This run uses the IHP SG13G2 PDK with a modified .lib file. The gates' delay, capacitance and power values were changed, so the results differ from those of the original IHP SG13G2. The other PDK files (.lef, .gds, wire RC) are unchanged.

`src/rtl/multi_control_pkg.sv`:
```
// Shared encodings for the multicycle MIPS control slice: FSM states,
// instruction fields, ALU operation codes and ALU B-operand selectors.
package multi_control_pkg;

   typedef logic [3:0] alu_op_t;
   typedef logic [1:0] src_b_t;

   typedef enum logic [3:0] {
      S_FETCH     = 4'd0,
      S_DECODE    = 4'd1,
      S_MEM_ADDR  = 4'd2,
      S_MEM_READ  = 4'd3,
      S_MEM_WB    = 4'd4,
      S_MEM_WRITE = 4'd5,
      S_EXECUTE   = 4'd6,
      S_ALU_WB    = 4'd7,
      S_BRANCH    = 4'd8
   } state_t;

   localparam logic [5:0] OP_RTYPE = 6'b000000;
   localparam logic [5:0] OP_LW    = 6'b100011;
   localparam logic [5:0] OP_SW    = 6'b101011;
   localparam logic [5:0] OP_BEQ   = 6'b000100;

   localparam logic [5:0] FN_ADD = 6'b100000;
   localparam logic [5:0] FN_AND = 6'b100100;
   localparam logic [5:0] FN_OR  = 6'b100101;
   localparam logic [5:0] FN_SLL = 6'b000000;

   localparam alu_op_t ALU_AND = 4'b0000;
   localparam alu_op_t ALU_OR  = 4'b0001;
   localparam alu_op_t ALU_ADD = 4'b0010;
   localparam alu_op_t ALU_SLL = 4'b0011;
   localparam alu_op_t ALU_SUB = 4'b0110;

   localparam src_b_t SRCB_B      = 2'b00;
   localparam src_b_t SRCB_FOUR   = 2'b01;
   localparam src_b_t SRCB_IMM    = 2'b10;
   localparam src_b_t SRCB_IMM_SH = 2'b11;

endpackage

```
`src/rtl/multi_control_if.sv`:
```
// Control bundle between the multicycle controller (master) and the datapath
// (slave): instruction fields and ALU flag in, per-cycle strobes out.
interface multi_control_if;
   import multi_control_pkg::*;

   logic [5:0] opcode;
   logic [5:0] funct;
   logic       zero;
   logic       pc_write;
   logic       i_or_d;
   logic       mem_read;
   logic       mem_write;
   logic       ir_write;
   logic       reg_dst;
   logic       mem_to_reg;
   logic       reg_write;
   logic       alu_src_a;
   src_b_t     alu_src_b;
   logic       pc_source;
   alu_op_t    alu_operation;
   logic       instr_done;
   logic       illegal;
   logic [3:0] state;

   modport master (
      input  opcode, funct, zero,
      output pc_write, i_or_d, mem_read, mem_write, ir_write, reg_dst,
             mem_to_reg, reg_write, alu_src_a, alu_src_b, pc_source,
             alu_operation, instr_done, illegal, state
   );

   modport slave (
      output opcode, funct, zero,
      input  pc_write, i_or_d, mem_read, mem_write, ir_write, reg_dst,
             mem_to_reg, reg_write, alu_src_a, alu_src_b, pc_source,
             alu_operation, instr_done, illegal, state
   );

endinterface

```
`src/rtl/multi_control_alu_decoder.sv`:
```
// R-type funct to ALU operation mapping; unsupported functs flag illegal
// and fall back to add so the ALU input is never undefined.
module alu_decoder
   import multi_control_pkg::*;
(
   input  logic [5:0] funct,
   output alu_op_t    alu_operation,
   output logic       illegal
);

   // funct decode
   always_comb begin
      alu_operation = ALU_ADD;
      illegal       = 1'b0;
      case (funct)
         FN_ADD:  alu_operation = ALU_ADD;
         FN_AND:  alu_operation = ALU_AND;
         FN_OR:   alu_operation = ALU_OR;
         FN_SLL:  alu_operation = ALU_SLL;
         default: illegal       = 1'b1;
      endcase
   end

endmodule

```
`src/rtl/multi_control.sv`:
```
// Multicycle MIPS control FSM: sequences fetch/decode/execute/memory/writeback
// and decodes the state into datapath strobes for a shared ALU and memory port.
module multi_control
   import multi_control_pkg::*;
(
   input  logic            clk,
   input  logic            reset,
   multi_control_if.master ctl
);

   state_t  state_r;
   state_t  next_state_s;

   logic    pc_write_s;
   logic    i_or_d_s;
   logic    mem_read_s;
   logic    mem_write_s;
   logic    ir_write_s;
   logic    reg_dst_s;
   logic    mem_to_reg_s;
   logic    reg_write_s;
   logic    alu_src_a_s;
   src_b_t  alu_src_b_s;
   logic    pc_source_s;
   alu_op_t alu_op_s;
   logic    instr_done_s;
   logic    illegal_s;

   alu_op_t funct_op_s;
   logic    funct_illegal_s;

   alu_decoder u_alu_decoder (
      .funct         (ctl.funct),
      .alu_operation (funct_op_s),
      .illegal       (funct_illegal_s)
   );

   // state register
   always_ff @(posedge clk) begin
      if (reset) begin
         state_r <= S_FETCH;
      end else begin
         state_r <= next_state_s;
      end
   end

   // next-state and per-state strobe decode
   always_comb begin
      next_state_s = S_FETCH;
      pc_write_s   = 1'b0;
      i_or_d_s     = 1'b0;
      mem_read_s   = 1'b0;
      mem_write_s  = 1'b0;
      ir_write_s   = 1'b0;
      reg_dst_s    = 1'b0;
      mem_to_reg_s = 1'b0;
      reg_write_s  = 1'b0;
      alu_src_a_s  = 1'b0;
      alu_src_b_s  = SRCB_B;
      pc_source_s  = 1'b0;
      alu_op_s     = ALU_ADD;
      instr_done_s = 1'b0;
      illegal_s    = 1'b0;
      case (state_r)
         S_FETCH: begin
            mem_read_s   = 1'b1;
            ir_write_s   = 1'b1;
            alu_src_b_s  = SRCB_FOUR;
            pc_write_s   = 1'b1;
            next_state_s = S_DECODE;
         end
         S_DECODE: begin
            // branch target is precomputed into ALUOut here
            alu_src_b_s = SRCB_IMM_SH;
            case (ctl.opcode)
               OP_LW, OP_SW: next_state_s = S_MEM_ADDR;
               OP_BEQ:       next_state_s = S_BRANCH;
               OP_RTYPE: begin
                  if (funct_illegal_s) begin
                     illegal_s    = 1'b1;
                     instr_done_s = 1'b1;
                     next_state_s = S_FETCH;
                  end else begin
                     next_state_s = S_EXECUTE;
                  end
               end
               default: begin
                  illegal_s    = 1'b1;
                  instr_done_s = 1'b1;
                  next_state_s = S_FETCH;
               end
            endcase
         end
         S_MEM_ADDR: begin
            alu_src_a_s = 1'b1;
            alu_src_b_s = SRCB_IMM;
            if (ctl.opcode == OP_LW) begin
               next_state_s = S_MEM_READ;
            end else if (ctl.opcode == OP_SW) begin
               next_state_s = S_MEM_WRITE;
            end else begin
               next_state_s = S_FETCH;
            end
         end
         S_MEM_READ: begin
            mem_read_s   = 1'b1;
            i_or_d_s     = 1'b1;
            next_state_s = S_MEM_WB;
         end
         S_MEM_WB: begin
            reg_write_s  = 1'b1;
            mem_to_reg_s = 1'b1;
            instr_done_s = 1'b1;
         end
         S_MEM_WRITE: begin
            mem_write_s  = 1'b1;
            i_or_d_s     = 1'b1;
            instr_done_s = 1'b1;
         end
         S_EXECUTE: begin
            alu_src_a_s  = 1'b1;
            alu_op_s     = funct_op_s;
            next_state_s = S_ALU_WB;
         end
         S_ALU_WB: begin
            reg_write_s  = 1'b1;
            reg_dst_s    = 1'b1;
            instr_done_s = 1'b1;
         end
         S_BRANCH: begin
            alu_src_a_s  = 1'b1;
            alu_op_s     = ALU_SUB;
            pc_source_s  = 1'b1;
            pc_write_s   = ctl.zero;
            instr_done_s = 1'b1;
         end
         default: begin
            // unreachable encodings drive nothing and recover via FETCH
            alu_op_s = 4'b0000;
         end
      endcase
   end

   // reset masks every strobe so no write escapes an aborted instruction
   always_comb begin
      ctl.state = state_r;
      if (reset) begin
         ctl.pc_write      = 1'b0;
         ctl.i_or_d        = 1'b0;
         ctl.mem_read      = 1'b0;
         ctl.mem_write     = 1'b0;
         ctl.ir_write      = 1'b0;
         ctl.reg_dst       = 1'b0;
         ctl.mem_to_reg    = 1'b0;
         ctl.reg_write     = 1'b0;
         ctl.alu_src_a     = 1'b0;
         ctl.alu_src_b     = 2'b00;
         ctl.pc_source     = 1'b0;
         ctl.alu_operation = 4'b0000;
         ctl.instr_done    = 1'b0;
         ctl.illegal       = 1'b0;
      end else begin
         ctl.pc_write      = pc_write_s;
         ctl.i_or_d        = i_or_d_s;
         ctl.mem_read      = mem_read_s;
         ctl.mem_write     = mem_write_s;
         ctl.ir_write      = ir_write_s;
         ctl.reg_dst       = reg_dst_s;
         ctl.mem_to_reg    = mem_to_reg_s;
         ctl.reg_write     = reg_write_s;
         ctl.alu_src_a     = alu_src_a_s;
         ctl.alu_src_b     = alu_src_b_s;
         ctl.pc_source     = pc_source_s;
         ctl.alu_operation = alu_op_s;
         ctl.instr_done    = instr_done_s;
         ctl.illegal       = illegal_s;
      end
   end

endmodule

```
`src/flat_wrapper.sv`:
```
// flat-port wrapper written by rule: the top's interface ports become plain ports
module multi_control_flat import multi_control_pkg::*;
  (clk, reset, ctl_opcode, ctl_funct, ctl_zero, ctl_pc_write, ctl_i_or_d, ctl_mem_read, ctl_mem_write, ctl_ir_write, ctl_reg_dst, ctl_mem_to_reg, ctl_reg_write, ctl_alu_src_a, ctl_alu_src_b, ctl_pc_source, ctl_alu_operation, ctl_instr_done, ctl_illegal, ctl_state);
  multi_control_if ctl_i ();
  input  logic clk;
  input  logic reset;
  input wire logic [$bits(ctl_i.opcode)-1:0] ctl_opcode;
  input wire logic [$bits(ctl_i.funct)-1:0] ctl_funct;
  input wire logic [$bits(ctl_i.zero)-1:0] ctl_zero;
  output wire logic [$bits(ctl_i.pc_write)-1:0] ctl_pc_write;
  output wire logic [$bits(ctl_i.i_or_d)-1:0] ctl_i_or_d;
  output wire logic [$bits(ctl_i.mem_read)-1:0] ctl_mem_read;
  output wire logic [$bits(ctl_i.mem_write)-1:0] ctl_mem_write;
  output wire logic [$bits(ctl_i.ir_write)-1:0] ctl_ir_write;
  output wire logic [$bits(ctl_i.reg_dst)-1:0] ctl_reg_dst;
  output wire logic [$bits(ctl_i.mem_to_reg)-1:0] ctl_mem_to_reg;
  output wire logic [$bits(ctl_i.reg_write)-1:0] ctl_reg_write;
  output wire logic [$bits(ctl_i.alu_src_a)-1:0] ctl_alu_src_a;
  output wire logic [$bits(ctl_i.alu_src_b)-1:0] ctl_alu_src_b;
  output wire logic [$bits(ctl_i.pc_source)-1:0] ctl_pc_source;
  output wire logic [$bits(ctl_i.alu_operation)-1:0] ctl_alu_operation;
  output wire logic [$bits(ctl_i.instr_done)-1:0] ctl_instr_done;
  output wire logic [$bits(ctl_i.illegal)-1:0] ctl_illegal;
  output wire logic [$bits(ctl_i.state)-1:0] ctl_state;
  assign ctl_i.opcode = ctl_opcode;
  assign ctl_i.funct = ctl_funct;
  assign ctl_i.zero = ctl_zero;
  assign ctl_pc_write = ctl_i.pc_write;
  assign ctl_i_or_d = ctl_i.i_or_d;
  assign ctl_mem_read = ctl_i.mem_read;
  assign ctl_mem_write = ctl_i.mem_write;
  assign ctl_ir_write = ctl_i.ir_write;
  assign ctl_reg_dst = ctl_i.reg_dst;
  assign ctl_mem_to_reg = ctl_i.mem_to_reg;
  assign ctl_reg_write = ctl_i.reg_write;
  assign ctl_alu_src_a = ctl_i.alu_src_a;
  assign ctl_alu_src_b = ctl_i.alu_src_b;
  assign ctl_pc_source = ctl_i.pc_source;
  assign ctl_alu_operation = ctl_i.alu_operation;
  assign ctl_instr_done = ctl_i.instr_done;
  assign ctl_illegal = ctl_i.illegal;
  assign ctl_state = ctl_i.state;
  multi_control u_core (.clk(clk), .reset(reset), .ctl(ctl_i));
endmodule
```
`config.mk`:
```
export PLATFORM = ihp-sg13g2
export DESIGN_NAME = multi_control_flat
export DESIGN_NICKNAME = d
export VERILOG_FILES = /design/src/rtl/multi_control_pkg.sv /design/src/rtl/multi_control_if.sv /design/src/rtl/multi_control_alu_decoder.sv /design/src/rtl/multi_control.sv /design/src/flat_wrapper.sv
export SDC_FILE = /design/constraint.sdc
export NUM_CORES = 1
export LEC_CHECK = 0
export BUFFER_PORTS_ARGS = -buffer_cell sg13g2_buf_4
export CELL_PAD_IN_SITES_DETAIL_PLACEMENT = 2
export CELL_PAD_IN_SITES_GLOBAL_PLACEMENT = 2
export CORE_AREA = 18 18 87 90
export DETAILED_ROUTE_END_ITERATION = 8
export DIE_AREA = 0 0 105 108
export GPL_TIMING_DRIVEN = 0
export LIB_FILES = /design/modified/sg13g2_stdcell_typ_1p20V_25C.lib
export PLACE_DENSITY_LB_ADDON = 0.1
export SETUP_SLACK_MARGIN = 0.02
export SYNTH_ARGS = -nofsm -noshare
export SYNTH_HDL_FRONTEND = slang
export SYNTH_SLANG_ARGS = --single-unit
```
`constraint.sdc`:
```
create_clock -name clk -period 0.9 [get_ports clk]
set_clock_uncertainty 0.05 [all_clocks]
set_input_delay 0.225 -clock clk [delete_from_list [all_inputs] [get_ports clk]]
set_output_delay 0.225 -clock clk [all_outputs]
set_load 0.005 [all_outputs]
```
`ihp-sg13g2_excerpts/config.mk`:
```
# From ihp-sg13g2/config.mk (excerpt)
# The design's config.mk overrides what is set with ?=.
export DONT_USE_CELLS += \
sg13g2_lgcp_1 \
sg13g2_sighold \
sg13g2_slgcp_1 \
sg13g2_dfrbp_2
export MIN_ROUTING_LAYER    ?= Metal2
export MAX_ROUTING_LAYER    ?= Metal5
```
`ihp-sg13g2_excerpts/tech.lef`:
```
# From ihp-sg13g2/lef/sg13g2_tech.lef (excerpt)
LAYER Metal2
  TYPE ROUTING ;
  DIRECTION VERTICAL ;
  PITCH 0.48 ;
  WIDTH 0.20 ;
END Metal2
LAYER Metal3
  TYPE ROUTING ;
  DIRECTION HORIZONTAL ;
  PITCH 0.42 ;
  WIDTH 0.20 ;
END Metal3
LAYER Metal4
  TYPE ROUTING ;
  DIRECTION VERTICAL ;
  PITCH 0.48 ;
  WIDTH 0.20 ;
END Metal4
LAYER Metal5
  TYPE ROUTING ;
  DIRECTION HORIZONTAL ;
  PITCH 0.42 ;
  WIDTH 0.20 ;
END Metal5
# From ihp-sg13g2/lef/sg13g2_stdcell.lef (excerpt)
SITE CoreSite
  CLASS CORE ;
  SIZE 0.48 BY 3.78 ;
END CoreSite
```
`ihp-sg13g2_excerpts/setRC.tcl`:
```
# From ihp-sg13g2/setRC.tcl (excerpt)
# kohm/um and pF/um, for estimates until the routed wires are extracted.
set_layer_rc -layer Metal2 -resistance 2.53519E-03 -capacitance 1.69121E-04
set_layer_rc -layer Metal3 -resistance 1.54329E-03 -capacitance 1.82832E-04
set_layer_rc -layer Metal4 -resistance 6.31424E-04 -capacitance 1.66454E-04
set_layer_rc -layer Metal5 -resistance 6.84051E-04 -capacitance 8.57431E-05
set_wire_rc -signal -resistance 2.07259E-03 -capacitance 1.73072E-04
set_wire_rc -clock -resistance 2.48603E-03 -capacitance 1.44812E-04
```
`ihp-sg13g2_excerpts/modified/cells.lib`:
```
/* Modified .lib (not the original IHP SG13G2 values) */
/* An excerpt, not the whole library; the values are the modified ones that the flow read. It holds,
   for a selection of cell families, the type with the most instances after synthesis of run 1. It
   also covers part of the worst setup path after layout of run 1. Delay tables are given for some
   arcs of that path, cut to the rows and columns near its slews and loads. The other tables are
   samples, cut to their first index points. Other cells, attributes and tables are omitted. */
/* /design/modified/sg13g2_stdcell_typ_1p20V_25C.lib (modified) */
library (sg13g2_stdcell_typ_1p20V_25C) {
  delay_model : table_lookup;
  capacitive_load_unit (1,pf);
  leakage_power_unit : "1pW";
  time_unit : "1ns";
  voltage_unit : "1V";
  input_threshold_pct_fall : 50;
  input_threshold_pct_rise : 50;
  nom_voltage : 1.2;
  output_threshold_pct_fall : 50;
  output_threshold_pct_rise : 50;
  slew_lower_threshold_pct_fall : 20;
  slew_lower_threshold_pct_rise : 20;
  slew_upper_threshold_pct_fall : 80;
  slew_upper_threshold_pct_rise : 80;
  power_lut_template (POWER_7x7ds1) {
    variable_1 : input_transition_time;
    variable_2 : total_output_net_capacitance;
  }
  lu_table_template (TIMING_DELAY_7x7ds1) {
    variable_1 : input_net_transition;
    variable_2 : total_output_net_capacitance;
  }
  power_lut_template (passive_POWER_7x1ds1) {
    variable_1 : input_transition_time;
  }
  cell (sg13g2_a21oi_1) {
    area : 9.072;
    cell_leakage_power : 103.029;
    pin (Y) {
      direction : "output";
      function : "!((A1*A2)+B1)";
      timing () {
        related_pin : "A1";
        timing_sense : negative_unate;
        timing_type : combinational;
        cell_rise (TIMING_DELAY_7x7ds1) {
          index_1 ("0.0186, 0.0966, 0.174");
          index_2 ("0.001, 0.0234");
          values ( \
            "0.0361209, 0.137601", \
            "0.0559388, 0.162595", \
            "0.0667872, 0.183608" \
          );
        }
      }
    }
    pin (A1) {
      direction : "input";
      capacitance : 0.00373726;
      rise_capacitance : 0.00370254;
      fall_capacitance : 0.00377198;
    }
    pin (A2) {
      direction : "input";
      capacitance : 0.00378137;
      rise_capacitance : 0.00383882;
      fall_capacitance : 0.00372392;
    }
    pin (B1) {
      direction : "input";
      capacitance : 0.00356908;
      rise_capacitance : 0.00365651;
      fall_capacitance : 0.00348166;
    }
  }
  cell (sg13g2_and2_1) {
    area : 9.072;
    cell_leakage_power : 177.517;
    pin (X) {
      direction : "output";
      function : "(A*B)";
      timing () {
        related_pin : "A";
        timing_sense : positive_unate;
        timing_type : combinational;
        cell_rise (TIMING_DELAY_7x7ds1) {
          index_1 ("0.0186, 0.0966, 0.174");
          index_2 ("0.001, 0.0234, 0.039");
          values ( \
            "0.0464082, 0.0945574, 0.125149", \
            "0.068941, 0.117772, 0.14831", \
            "0.0837277, 0.133136, 0.163834" \
          );
        }
      }
    }
    pin (A) {
      direction : "input";
      capacitance : 0.00254256;
      rise_capacitance : 0.00254437;
      fall_capacitance : 0.00254074;
    }
    pin (B) {
      direction : "input";
      capacitance : 0.00253612;
      rise_capacitance : 0.0025895;
      fall_capacitance : 0.00248274;
    }
  }
  cell (sg13g2_buf_1) {
    area : 7.2576;
    pin (X) {
      direction : "output";
      function : "A";
      timing () {
        related_pin : "A";
        timing_sense : positive_unate;
        timing_type : combinational;
        cell_fall (TIMING_DELAY_7x7ds1) {
          index_1 ("0.0186, 0.0966, 0.174");
          index_2 ("0.001, 0.0234, 0.039");
          values ( \
            "0.0347809, 0.0712081, 0.0942308", \
            "0.0564177, 0.0938098, 0.116876", \
            "0.0695779, 0.107886, 0.131025" \
          );
        }
      }
    }
    pin (A) {
      direction : "input";
      capacitance : 0.00235393;
      rise_capacitance : 0.00238444;
      fall_capacitance : 0.00232341;
    }
  }
  cell (sg13g2_buf_16) {
    area : 45.36;
    pin (X) {
      direction : "output";
      function : "A";
      timing () {
        related_pin : "A";
        timing_sense : positive_unate;
        timing_type : combinational;
        cell_fall (TIMING_DELAY_7x7ds1) {
          index_1 ("0.0186, 0.0966");
          index_2 ("0.001, 0.3744, 0.624");
          values ( \
            "0.0416611, 0.0855096, 0.109106", \
            "0.0661036, 0.110806, 0.134344" \
          );
        }
      }
    }
    pin (A) {
      direction : "input";
      capacitance : 0.0177319;
      rise_capacitance : 0.0180292;
      fall_capacitance : 0.0174346;
    }
  }
  cell (sg13g2_buf_2) {
    area : 9.072;
    pin (X) {
      direction : "output";
      function : "A";
      timing () {
        related_pin : "A";
        timing_sense : positive_unate;
        timing_type : combinational;
        cell_fall (TIMING_DELAY_7x7ds1) {
          index_1 ("0.0186, 0.0966");
          index_2 ("0.001, 0.0468, 0.078");
          values ( \
            "0.0402915, 0.0808949, 0.104086", \
            "0.0642369, 0.105698, 0.128946" \
          );
        }
      }
    }
    pin (A) {
      direction : "input";
      capacitance : 0.00272403;
      rise_capacitance : 0.00276952;
      fall_capacitance : 0.00267854;
    }
  }
  cell (sg13g2_buf_8) {
    area : 23.5872;
    cell_leakage_power : 678.836;
    pin (X) {
      direction : "output";
      function : "A";
    }
    pin (A) {
      direction : "input";
      capacitance : 0.00890841;
      rise_capacitance : 0.0090572;
      fall_capacitance : 0.00875963;
    }
  }
  cell (sg13g2_dfrbpq_1) {
    area : 48.9888;
    cell_leakage_power : 418.623;
    pin (Q) {
      direction : "output";
      function : "IQ";
      timing () {
        related_pin : "CLK";
        timing_sense : non_unate;
        timing_type : rising_edge;
        cell_rise (TIMING_DELAY_7x7ds1) {
          index_1 ("0.0186, 0.0966");
          index_2 ("0.001, 0.0234");
          values ( \
            "0.101603, 0.144011", \
            "0.126024, 0.168806" \
          );
        }
      }
    }
    pin (CLK) {
      direction : "input";
      capacitance : 0.00315744;
      rise_capacitance : 0.00338506;
      fall_capacitance : 0.00289187;
      internal_power () {
        rise_power (passive_POWER_7x1ds1) {
          index_1 ("0.0186, 0.0966, 0.174");
          values ( \
            "0.010384, 0.0100209, 0.0100457" \
          );
        }
      }
    }
    pin (D) {
      direction : "input";
      capacitance : 0.00161837;
      rise_capacitance : 0.00160686;
      fall_capacitance : 0.00162988;
    }
    pin (RESET_B) {
      direction : "input";
      capacitance : 0.00579879;
      rise_capacitance : 0.00581011;
      fall_capacitance : 0.00578935;
    }
    ff (IQ,IQN) {
      clear : "RESET_B'";
      clocked_on : "CLK";
      next_state : "D";
    }
  }
  cell (sg13g2_inv_1) {
    area : 5.4432;
    cell_leakage_power : 86.3144;
    pin (Y) {
      direction : "output";
      function : "!(A)";
      timing () {
        related_pin : "A";
        timing_sense : negative_unate;
        timing_type : combinational;
        cell_rise (TIMING_DELAY_7x7ds1) {
          index_1 ("0.0186, 0.0966, 0.174");
          index_2 ("0.001, 0.0234, 0.039");
          values ( \
            "0.0127501, 0.0526361, 0.0794449", \
            "0.0246967, 0.078975, 0.106852", \
            "0.0306648, 0.0998386, 0.130967" \
          );
        }
      }
    }
    pin (A) {
      direction : "input";
      capacitance : 0.00355564;
      rise_capacitance : 0.00361981;
      fall_capacitance : 0.00349148;
    }
  }
  cell (sg13g2_nand2_1) {
    area : 7.2576;
    cell_leakage_power : 57.6844;
    pin (Y) {
      direction : "output";
      function : "!(A*B)";
      timing () {
        related_pin : "A";
        timing_sense : negative_unate;
        timing_type : combinational;
        cell_rise (TIMING_DELAY_7x7ds1) {
          index_1 ("0.0186, 0.0966, 0.174");
          index_2 ("0.001, 0.0234");
          values ( \
            "0.0161298, 0.0616708", \
            "0.031031, 0.0919542", \
            "0.0384673, 0.115949" \
          );
        }
      }
    }
    pin (A) {
      direction : "input";
      capacitance : 0.00317452;
      rise_capacitance : 0.0032204;
      fall_capacitance : 0.00312864;
    }
    pin (B) {
      direction : "input";
      capacitance : 0.00327593;
      rise_capacitance : 0.00340563;
      fall_capacitance : 0.00314622;
    }
  }
  cell (sg13g2_nor2_1) {
    area : 7.2576;
    cell_leakage_power : 109.459;
    pin (Y) {
      direction : "output";
      function : "!(A+B)";
      internal_power () {
        related_pin : "B";
        rise_power (POWER_7x7ds1) {
          index_1 ("0.0186, 0.0966, 0.174");
          index_2 ("0.001, 0.0234");
          values ( \
            "0.00347819, 0.00412875", \
            "0.0033483, 0.00373434", \
            "0.00358824, 0.0036999" \
          );
        }
      }
    }
    pin (A) {
      direction : "input";
      capacitance : 0.00328393;
      rise_capacitance : 0.00325315;
      fall_capacitance : 0.00331471;
    }
    pin (B) {
      direction : "input";
      capacitance : 0.00315258;
      rise_capacitance : 0.00323219;
      fall_capacitance : 0.00307297;
    }
  }
  cell (sg13g2_nor2_2) {
    area : 10.8864;
    pin (Y) {
      direction : "output";
      function : "!(A+B)";
      timing () {
        related_pin : "B";
        timing_sense : negative_unate;
        timing_type : combinational;
        cell_rise (TIMING_DELAY_7x7ds1) {
          index_1 ("0.0186, 0.0966, 0.174");
          index_2 ("0.001, 0.0234");
          values ( \
            "0.0158411, 0.0506518", \
            "0.0263083, 0.0679534", \
            "0.0316945, 0.0824226" \
          );
        }
      }
    }
    pin (A) {
      direction : "input";
      capacitance : 0.00626759;
      rise_capacitance : 0.00621821;
      fall_capacitance : 0.00631696;
    }
    pin (B) {
      direction : "input";
      capacitance : 0.00605267;
      rise_capacitance : 0.00621121;
      fall_capacitance : 0.00589411;
    }
  }
  cell (sg13g2_o21ai_1) {
    area : 9.072;
    cell_leakage_power : 173.497;
    pin (Y) {
      direction : "output";
      function : "!((A1+A2)*B1)";
      timing () {
        related_pin : "A1";
        timing_sense : negative_unate;
        timing_type : combinational;
        cell_rise (TIMING_DELAY_7x7ds1) {
          index_1 ("0.0186, 0.0966, 0.174");
          index_2 ("0.001, 0.0234");
          values ( \
            "0.0561469, 0.187847", \
            "0.0800926, 0.215067", \
            "0.0956626, 0.238363" \
          );
        }
      }
      internal_power () {
        related_pin : "B1";
        rise_power (POWER_7x7ds1) {
          index_1 ("0.0186, 0.0966");
          index_2 ("0.001, 0.0234");
          values ( \
            "0.00162257, 0.00211461", \
            "0.00147563, 0.00188848" \
          );
        }
      }
    }
    pin (A1) {
      direction : "input";
      capacitance : 0.00482132;
      rise_capacitance : 0.00495378;
      fall_capacitance : 0.00468886;
    }
    pin (A2) {
      direction : "input";
      capacitance : 0.00477706;
      rise_capacitance : 0.00504438;
      fall_capacitance : 0.00450973;
    }
    pin (B1) {
      direction : "input";
      capacitance : 0.00458977;
      rise_capacitance : 0.00471846;
      fall_capacitance : 0.00446109;
    }
  }
  cell (sg13g2_or2_1) {
    area : 9.072;
    pin (X) {
      direction : "output";
      function : "(A+B)";
      timing () {
        related_pin : "B";
        timing_sense : positive_unate;
        timing_type : combinational;
        cell_fall (TIMING_DELAY_7x7ds1) {
          index_1 ("0.0186, 0.0966");
          index_2 ("0.001, 0.0234, 0.039");
          values ( \
            "0.0782748, 0.137223, 0.169852", \
            "0.107359, 0.167095, 0.20002" \
          );
        }
      }
    }
    pin (A) {
      direction : "input";
      capacitance : 0.00286375;
      rise_capacitance : 0.00285279;
      fall_capacitance : 0.0028747;
    }
    pin (B) {
      direction : "input";
      capacitance : 0.00266466;
      rise_capacitance : 0.00272479;
      fall_capacitance : 0.00260451;
    }
  }
  cell (sg13g2_or2_2) {
    area : 10.8864;
    cell_leakage_power : 142.901;
    pin (X) {
      direction : "output";
      function : "(A+B)";
      timing () {
        related_pin : "A";
        timing_sense : positive_unate;
        timing_type : combinational;
        cell_fall (TIMING_DELAY_7x7ds1) {
          index_1 ("0.0186, 0.0966");
          index_2 ("0.001, 0.0468, 0.078");
          values ( \
            "0.109718, 0.181106, 0.215313", \
            "0.137615, 0.209478, 0.243994" \
          );
        }
      }
    }
    pin (A) {
      direction : "input";
      capacitance : 0.00284906;
      rise_capacitance : 0.00283547;
      fall_capacitance : 0.00286267;
    }
    pin (B) {
      direction : "input";
      capacitance : 0.00264901;
      rise_capacitance : 0.00270979;
      fall_capacitance : 0.00258822;
    }
  }
  cell (sg13g2_tiehi) {
    area : 7.2576;
    cell_leakage_power : 40.6463;
    pin (L_HI) {
      direction : "output";
      function : "1";
    }
  }
  cell (sg13g2_xnor2_1) {
    area : 14.5152;
    cell_leakage_power : 280.464;
    pin (Y) {
      direction : "output";
      function : "!(A^B)";
      timing () {
        related_pin : "A";
        timing_sense : non_unate;
        timing_type : combinational;
        cell_rise (TIMING_DELAY_7x7ds1) {
          index_1 ("0.0186, 0.0966, 0.174");
          index_2 ("0.001, 0.0234, 0.039");
          values ( \
            "0.0402531, 0.137947, 0.204497", \
            "0.060634, 0.161751, 0.22857", \
            "0.0732949, 0.182312, 0.249708" \
          );
        }
      }
    }
    pin (A) {
      direction : "input";
      capacitance : 0.00556557;
      rise_capacitance : 0.00559843;
      fall_capacitance : 0.00553271;
    }
    pin (B) {
      direction : "input";
      capacitance : 0.00503743;
      rise_capacitance : 0.00505851;
      fall_capacitance : 0.00501634;
    }
  }
}
```
Results with the modified .lib:
### Word-level counts from Yosys, hierarchy flattened

Cells that the tools add are included.

| storage, ports and cells | value |
|---|---|
| logic and storage cells | 63 |
| bits of input ports | 15 |
| register bits | 4 |
| output and inout port bits | 22 |

| cells by class | value |
|---|---|
| reductions and logical operators | 12 |
| muxes and demuxes | 36 |
| eq/ne operators | 14 |

Operators by type and width:

| kind | number |
|---|---|
| equality test 6 bit (second input constant) | 5 |
| 2-to-1 mux 1 bit | 23 |
| case mux 4 bit (5 select lines) | 1 |
| equality test 4 x 3 -> 1 bit (second input constant) | 4 |
| logical NOT 6 bit | 2 |
| case mux 2 bit (3 select lines) | 2 |
| case mux 4 bit (3 select lines) | 1 |
| 2-to-1 mux 3 bit | 3 |
| case mux 3 bit (3 select lines) | 1 |
| equality test 4 x 2 -> 1 bit (second input constant) | 2 |
| OR reduction 2 bit | 4 |
| OR reduction 4 bit | 2 |
| OR reduction 7 bit | 1 |
| equality test 6 x 3 -> 1 bit (second input constant) | 1 |
| case mux 1 bit (2 select lines) | 3 |
| OR reduction 3 bit | 2 |
| equality test 4 x 1 -> 1 bit (second input constant) | 1 |
| equality test 4 bit (second input constant) | 1 |
| logical NOT 4 bit | 1 |
| 2-to-1 mux 4 bit | 1 |
| 2-to-1 mux 2 bit | 1 |

### Longest topological paths before layout

Gate-level depths: netlist of run 1.

| logic depth | value |
|---|---|
| word-level depth | 6 |
| depth in mapped cells | 5 |
| mapped depth without buffers | 4 |

### Cells and area by module

Synthesis of run 1 repeated with hierarchy kept, for this count alone.

| second synthesis, totals | value |
|---|---|
| cells, all modules | 80 |
| area total of the unflattened synthesis | 963.4 um2 |

By module, submodules not included:

| module | cells an instance | times used | area each (um2) |
|---|---|---|---|
| multi_control | 68 | 1 | 856.4 |
| alu_decoder | 12 | 1 | 107.0 |

### Worst setup path after synthesis of run 1

OpenSTA, ideal clock, no wires.

| timing | value |
|---|---|
| path type | input to output |
| start | in reset |
| end | out ctl_instr_done |
| data required time | 0.625 ns |
| stages | 4 |
| setup slack | -0.081 ns |
| data arrival time | 0.706 ns |
| path through | or3_2 or2_1 or2_2 o21ai_1 |

| on the way | value |
|---|---|
| cells in the longest elaborated chain, start to end | 1 |

Ends and longest elaborated chain:

| element | line | RTL |
|---|---|---|
| from (decl) | flat_wrapper.sv:6 | `input logic reset;` |
| 2-to-1 mux 1 bit | multi_control.sv:147 | `if (reset) begin` |
| to (decl) | flat_wrapper.sv:22 | `output wire logic [$bits(ctl_i.instr_done)-1:0] ctl_instr_done;` |

No other way between the ends.

### Worst setup path after layout of run 1

| timing | value |
|---|---|
| start | in reset |
| end | out ctl_illegal |

| on the way | value |
|---|---|
| cells in the longest elaborated chain, start to end | 1 |

Ends and longest elaborated chain:

| element | line | RTL |
|---|---|---|
| 2-to-1 mux 1 bit | multi_control.sv:147 |  |
| to (decl) | flat_wrapper.sv:23 | `output wire logic [$bits(ctl_i.illegal)-1:0] ctl_illegal;` |

No other way between the ends.

### Cells and area after synthesis of run 1, for the excerpt's cell types

Cells by type:

| library cell | number | total area (um2) |
|---|---|---|
| nor2_1 | 11 | 79.8 |
| o21ai_1 | 8 | 72.6 |
| nand2_1 | 8 | 58.1 |
| inv_1 | 5 | 27.2 |
| dfrbpq_1 | 4 | 196.0 |
| or2_2 | 4 | 43.5 |
| a21oi_1 | 3 | 27.2 |
| buf_8 | 2 | 47.2 |
| buf_1 | 2 | 14.5 |
| xnor2_1 | 1 | 14.5 |
| and2_1 | 1 | 9.1 |
| or2_1 | 1 | 9.1 |
| tiehi | 1 | 7.3 |
| types not in the excerpt (13) | 29 | 304.8 |
| total | 80 | 910.8 |

### Worst setup path after layout of run 1, arc by arc

Loads are pin plus wire capacitance. Wire resistance can move a delay away from a plain table lookup.

| launch | value |
|---|---|
| path type | input to output |
| input arrival | 0.2250 ns |

Arc by arc:

| library cell | timing arc | edge in and out | input wire delay (ns) | input transition (ns) | fanout | load capacitance (pF) | arc delay (ns) |
|---|---|---|---|---|---|---|---|
| buf_16 | A to X | fall to fall | 0.0002 | 0.0003 | 2 | 0.0099 | 0.0370 |
| or3_2 | B to X | fall to fall | 0.0001 | 0.0114 | 2 | 0.0100 | 0.1616 |
| or2_1 | B to X | fall to fall | 0.0001 | 0.0462 | 2 | 0.0079 | 0.1068 |
| or2_2 | A to X | fall to fall | 0.0001 | 0.0374 | 2 | 0.0089 | 0.1287 |
| buf_1 | A to X | fall to fall | 0.0001 | 0.0373 | 1 | 0.0046 | 0.0458 |
| buf_2 | A to X | fall to fall | 0.0000 | 0.0161 | 1 | 0.0064 | 0.0443 |
| nor2_2 | B to Y | fall to rise | 0.0000 | 0.0152 | 1 | 0.0108 | 0.0305 |
| buf_8 | A to X | rise to rise | 0.0001 | 0.0330 | 1 | 0.0081 | 0.0433 |

| end of the path | value |
|---|---|
| data arrival time | 0.8238 ns |
| data required time | 0.6250 ns |
| setup slack | -0.1988 ns |

Results with the modified .lib:
==> results of run 1 <==
[cell usage after synthesis (2+ instances only)]
cell type / count / area share
nor3_1: 9 / 0.090
nor2b_1: 3 / 0.030
nor4_1: 3 / 0.036
o21ai_1: 8 / 0.080
dfrbpq_1: 4 / 0.22
inv_1: 5 / 0.030
a21oi_1: 3 / 0.030
buf_1: 2 / 0.016
nand2b_1: 4 / 0.040
nor2_1: 11 / 0.088
nand2_1: 8 / 0.064
nand3b_1: 2 / 0.028
or2_2: 4 / 0.048
buf_8: 2 / 0.052
[cells by family (layout without fill, tap and decap cells)]
logic type	count (synthesis)	after routing
other	2	5
DFF	4	4
buffers and inverters	10	68
AOI/OAI and AO/OA	13	13
xor gates and xnor gates	1	1
and+or+nand+nor	50	50
[repair_timing]
| item | in CTS | in global routing |
|---|---|---|
| pin swaps | 8 | 6 |
| gates resized for setup | 16 | 15 |
| setup buffers | 11 | 8 |
| endpoints found under the setup margin | 17 | 18 |
[cell type report]
cell class | instances | area (um2) | area share
flip-flops and latches | 4 | 203.2 | 0.1134
clock buffers | 3 | 27.22 | 0.01518
inverters | 5 | 27.22 | 0.01518
tie cells | 5 | 36.29 | 0.02024
multi-input cells | 64 | 642.3 | 0.3583
plain buffers | 5 | 85.28 | 0.04757
repair buffers | 55 | 771.1 | 0.4302
[worst reg2reg max path, stage delays in order (launching register included)]
cell,delay [ns]
dfrbpq_2,0.13
or3_2,0.17
or2_1,0.11
buf_1,0.06
or4_1,0.17
o21ai_1,0.04
[worst paths after layout]
| check | startpoint | depth (start not counted) | slack, ns | endpoint |
|---|---|---|---|---|
| hold reg to reg | u_core.ctl.state[1] | 3 | 0.19 | u_core.ctl.state[0] |
| setup reg to reg | u_core.ctl.state[2] | 5 | 0.09 | u_core.ctl.state[1] |
| setup / recovery | reset | 8 | -0.20 | ctl_illegal |
| hold / removal | u_core.ctl.state[1] | 3 | 0.19 | u_core.ctl.state[0] |
[stage by stage]
stage / worst slack, ns / hold slack [ns] / setup TNS (ns)
floorplan: -0.06898 / 0.1641 / -0.09547
global placement: -0.2449 / 0.1744 / -0.6005
detailed placement: -0.2357 / 0.1780 / -0.5916
CTS: -0.1855 / 0.1808 / -0.4025
global route: -0.2240 / 0.1961 / -0.5828
finish: -0.1988 / 0.1884 / -0.4050
[layer usage]
layer,global-route usage,vias to the layer above,part of all wire
Metal1,-,388,-
Metal3,0.06613,0,0.42
Metal2,0.1053,276,0.58
Metal5,0,-,0
Metal4,0,0,0
[placed cells by master, fill, tap and decap left out, types with 4 or more instances in the layout]
master / count
nor2_1: 9
o21ai_1: 8
tiehi: 4
buf_4: 33
nand2_1: 5
buf_8: 6
nor3_1: 7
or2_2: 4
dfrbpq_2: 4
buf_1: 15
buf_2: 7
inv_1: 5
[power groups by stage]
stage                     Combinational (W)  Clock, W  Sequential [W]
final                              0.000197  0.000124        0.000234
after global routing               0.000212  0.000142        0.000234
after CTS                          0.000180  0.000128        0.000233
after detailed placement           0.000159         0        0.000233
after global placement             0.000155         0        0.000233
after floorplan                   0.0000654         0        0.000233
==> run_results.csv, run 1 <==
group,metric,value,unit
cts,clk_latency,0.09,ns
power_and_ir_drop,switchingPower,0.0001141,W
route,drt-initial-drc-count,16,
cts,cts_max_level,1,
route,wl_metal3,1458,um
global_route,grt_pass1_vias,786,
floorplan,die_h,108,um
sta,tightestPinTransition,0.1160,ns
route,metal2Wirelength,1982,um
status,status,"complete, but fails checks",
floorplan,coreArea,0.004670,mm2
route,ant_nets,0,
worst_setup_path,crit_arrival,0.82,ns
global_route,grtUsageTotal,0.04188,
route,drt-total-wl,3440,um
power_and_ir_drop,p_total,0.0005542,W
power_and_ir_drop,powerDensity,309.2,mW/mm2
place,dp_cells,121,
cts,cts_num_sinks,4,
route,wl_per_cell,24.40,um
sta,rsz0062_at_grt,"true",
route,remaining_drc_errors,0,
sta,drv_fanout,0,
floorplan,boundaryPins,37,
route,vias,664,
floorplan,fp.dieArea,0.01134,mm2
floorplan,die_x,105,um
power_and_ir_drop,internal_power,0.0004399,W
logic_synthesis,syn_area,910.8,um2
logic_synthesis,ys_ff_latch,4,
sta,setup_viol_count_final,3,
logic_synthesis,syn_area_per_cell,11.39,um2
power_and_ir_drop,swShare,0.2059,
logic_synthesis,synth_compound_area_frac,0.1394,
route,viasPerCell,4.709,
logic_synthesis,synth-main-ff-cell,"dfrbpq_1",
worst_setup_path,path_delay_family,"simple AND/OR/NAND/NOR gates",
logic_synthesis,synthDistinctLibCells,26,
finish,final_cells,141,
route,wl_metal4,0,um
power_and_ir_drop,leakage,142.2,nW
finish,largest_reg_flops,4,
logic_synthesis,synth.area.mux_share,0,
place,place_area,0.001462,mm2
global_route,grt_pass1_wl,5241,um
logic_synthesis,synth-xor-area-share,0.01594,
finish,insertedDiodeCount,0,
worst_setup_path,required,0.62,ns
worst_setup_path,crit_chain,"buf_16 > or3_2 > or2_1 > or2_2 > buf_1 > buf_2 > nor2_2 > buf_8",
worst_setup_path,cp-end-kind,"primary output",
logic_synthesis,synth_comb_area_leader,"simple AND/OR/NAND/NOR gates",
cts,clk_pin_slew,0.02,ns
finish,postLayoutCellArea,0.001793,mm2
power_and_ir_drop,comb_power_share,0.355,
sta,post-route-min-period,1.099,ns
floorplan,taps,0,
worst_setup_path,max_stage_delay,0.16,ns
worst_setup_path,cp_slowest_cell,"or3_2",
power_and_ir_drop,p_clk_frac,0.223,
finish,drive_above_1_share,0.4823,
global_route,grt_max_degree,9,
worst_setup_path,critPathKind,"in2out",
global_route,grt-ovfl-total,0,
route,detail_route.first_pass.iterations,3,
power_and_ir_drop,max-vdd-ir-drop,1523,uV
floorplan,num_rows,18,
cts,cts_buffer_depth,2,
flow_run,maxCapViolCount,0,
worst_setup_path,path_max_fanout,2,
power_and_ir_drop,power_frac_seq,0.422,
min_path,hold_path.class,"reg2reg",
global_route,grt_antenna_before_repair,0,
status,violations,"setup timing",
place,port_buffers,35,
worst_setup_path,critPathBufInv,4,
finish,n_fill_cell,347,
cts,clock-root-buffer,"buf_2",
cts,ctsHoldBuffers,0,
logic_synthesis,yosys_warnings,1,
logic_synthesis,synthCells,80,
finish,syn_to_final_growth,96.81,%
sta,hold_viol,0,
logic_synthesis,synth-simple-area-share,0.5000,
sta,fin_ws,-0.1988,ns
worst_setup_path,startpoint_type,"input port",
sta,slew_headroom,0.9538,
place,globalplace.congestion,0.5203,
logic_synthesis,ys_seq_area_frac,0.2151,
cts,cts_made_buffers,3,
finish,layout.nets,158,
sta,final_max_slew_viol_count,0,
cts,cts_tree,"built",
sta,post-route-period-util,1.221,
sta,fmax,910.1,MHz
floorplan,start_util,0.1950,
finish,fin_util,0.3838,
place,place_hpwl,2706,um
Power figures use the tool's default switching activity.
==> run 2, diff against run 1 <==
PLACE_DENSITY_LB_ADDON = 0.3   (was 0.1)
Results with the modified .lib:
==> run 2 against run 1 <==
The flow still finishes with violations (setup timing). Global-route usage is 0.28 points higher. Count of clock-buffer cells in the layout unchanged. Die area stayed put.
==> run_results.csv, run 2 (synthesized netlist as in run 1, its figures left out) <==
group,metric,value,unit
worst_setup_path,r2r_start,"u_core.ctl.state[3]",
cts,cts_tree,"built",
floorplan,start_util,0.1950,
worst_setup_path,cp-end-kind,"primary output",
floorplan,coreArea,0.004670,mm2
floorplan,fp.dieArea,0.01134,mm2
sta,fin_ws,-0.2147,ns
cts,clock-root-buffer,"buf_2",
sta,finalSetupTns,-0.5586,ns
route,drt-initial-drc-count,25,
worst_setup_path,r2r_cells,5,
worst_setup_path,path_max_fanout,2,
global_route,grt_antenna_before_repair,0,
sta,final_max_slew_viol_count,0,
sta,drv_fanout,0,
worst_setup_path,critPathBufInv,2,
route,viasPerCell,5.070,
route,ant_nets,0,
worst_setup_path,crit_chain,"buf_16 > or3_2 > or2_1 > or2_2 > o21ai_1 > buf_4",
global_route,grt_pass1_wl,5508,um
finish,drive_above_1_share,0.5141,
status,status,"complete, but fails checks",
floorplan,num_rows,18,
place,port_buffers,35,
finish,insertedDiodeCount,0,
cts,cts_num_sinks,4,
global_route,grt_max_degree,9,
place,dp_cells,121,
worst_setup_path,path_delay_family,"simple AND/OR/NAND/NOR gates",
finish,largest_reg_flops,4,
cts,cts_made_buffers,3,
power_and_ir_drop,p_total,0.0005703,W
sta,setup_viol_count_final,8,
sta,tightestPinTransition,0.1342,ns
sta,post-route-period-util,1.239,
place,globalplace.congestion,0.5390,
route,metal2Wirelength,2327,um
floorplan,boundaryPins,37,
global_route,grt_pass1_vias,782,
route,drt-total-wl,3834,um
finish,syn_to_final_growth,104.0,%
worst_setup_path,crit_arrival,0.84,ns
route,wl_metal4,0,um
cts,clk_pin_slew,0.02,ns
sta,holdWs,0.1634,ns
sta,hold_viol,0,
route,wl_per_cell,27.00,um
cts,cts_buffer_depth,2,
sta,slew_headroom,0.9465,
status,violations,"setup timing",
finish,layout_commonest_cell,"buf_4",
power_and_ir_drop,powerDensity,306.9,mW/mm2
flow_run,maxCapViolCount,0,
worst_setup_path,critPathKind,"in2out",
finish,layout.nets,159,
finish,final_cell_mix,"buf_4 (33), buf_1 (16), nor2_1 (9)",
sta,post-route-min-period,1.115,ns
floorplan,taps,0,
route,detail_route.first_pass.iterations,4,
finish,final_cells,142,
min_path,min_to,"u_core.ctl.state[0]",
worst_setup_path,r2r_slack,0.04,ns
sta,fmax,897.1,MHz
min_path,hp-start,"u_core.ctl.state[1]",
floorplan,die_x,105,um
global_route,grtUsageTotal,0.04471,
floorplan,die_h,108,um
worst_setup_path,startpoint_type,"input port",
cts,cts_max_level,1,
worst_setup_path,max_stage_delay,0.17,ns
worst_setup_path,cp_slowest_cell,"or3_2",
worst_setup_path,required,0.62,ns
worst_setup_path,r2r-end,"u_core.ctl.state[2]",
route,wl_metal3,1507,um
power_and_ir_drop,leakage,142.4,nW
power_and_ir_drop,max-vdd-ir-drop,1252,uV
cts,clk_latency,0.09,ns
global_route,grt-ovfl-total,0,
route,remaining_drc_errors,0,
cts,ctsHoldBuffers,0,
min_path,hold_depth,2,
min_path,hold_path.class,"reg2reg",
route,vias,720,
sta,rsz0062_at_grt,"true",
place,place_hpwl,2897,um
run 2: cell types whose count changed in the layout (fill, tap and decap cells not counted), sizes merged:
cell	before	now
buf	63	64
run 2: routing by layer:
layer,vias up,global-route usage,share of wire
Metal1,388,-,-
Metal2,332,0.1160,0.61
Metal3,0,0.06775,0.39
Metal4,0,0,0
Metal5,-,0,0
run 2: final cells by class:
| class | count | area, um2 |
|---|---|---|
| flip-flops and latches | 4 | 203.2 |
| plain buffers | 2 | 30.84 |
| tie cells | 5 | 36.29 |
| fillers | 340 | 2812 |
| multi-input cells | 64 | 671.3 |
| clock buffers | 3 | 27.22 |
| repair buffers | 59 | 861.8 |
| inverters | 5 | 27.22 |
run 2: how the worst max path moves through the flow:
stage	start	to	slack [ns]	cells past startpoint
floorplan	reset	ctl_instr_done	-0.07	4
global placement	reset	ctl_instr_done	-0.27	6
detailed placement	reset	ctl_instr_done	-0.25	6
CTS	reset	ctl_instr_done	-0.22	6
global route	reset	ctl_instr_done	-0.25	6
finish	reset	ctl_instr_done	-0.21	6
run 2: where the power goes:
group	internal [W]	switching, W
sequential	0.000232	0.00000220
combinational	0.000135	0.0000736
clock	0.0000790	0.0000491
total	0.000445	0.000125
run 2: worst register-to-register path: cells and delay by family (launching register included):
family	cells	stage delay, ns
AO/OA/AOI/OAI	1	0.06
flip-flops	1	0.14
buffers and inverters	1	0.05
AND/OR/NAND/NOR	3	0.46
run 2: per-stage QoR:
stage | setup slack [ns] | instance area (um2) | utilization
final | -0.2147 | 1858 | 0.3978
after global routing | -0.2526 | 1858 | 0.3978
after CTS | -0.2184 | 1677 | 0.3590
after detailed placement | -0.2507 | 1462 | 0.3131
after global placement | -0.2668 | 1441 | 0.3085
after floorplan | -0.06898 | 932.6 | -
run 2: timing repair:
item	CTS	global route
endpoints found under the setup margin	17	18
endpoints found under the hold margin	0	0
resized for setup	20	23
setup buffers	10	13
pin swaps	10	8
cloned	0	0
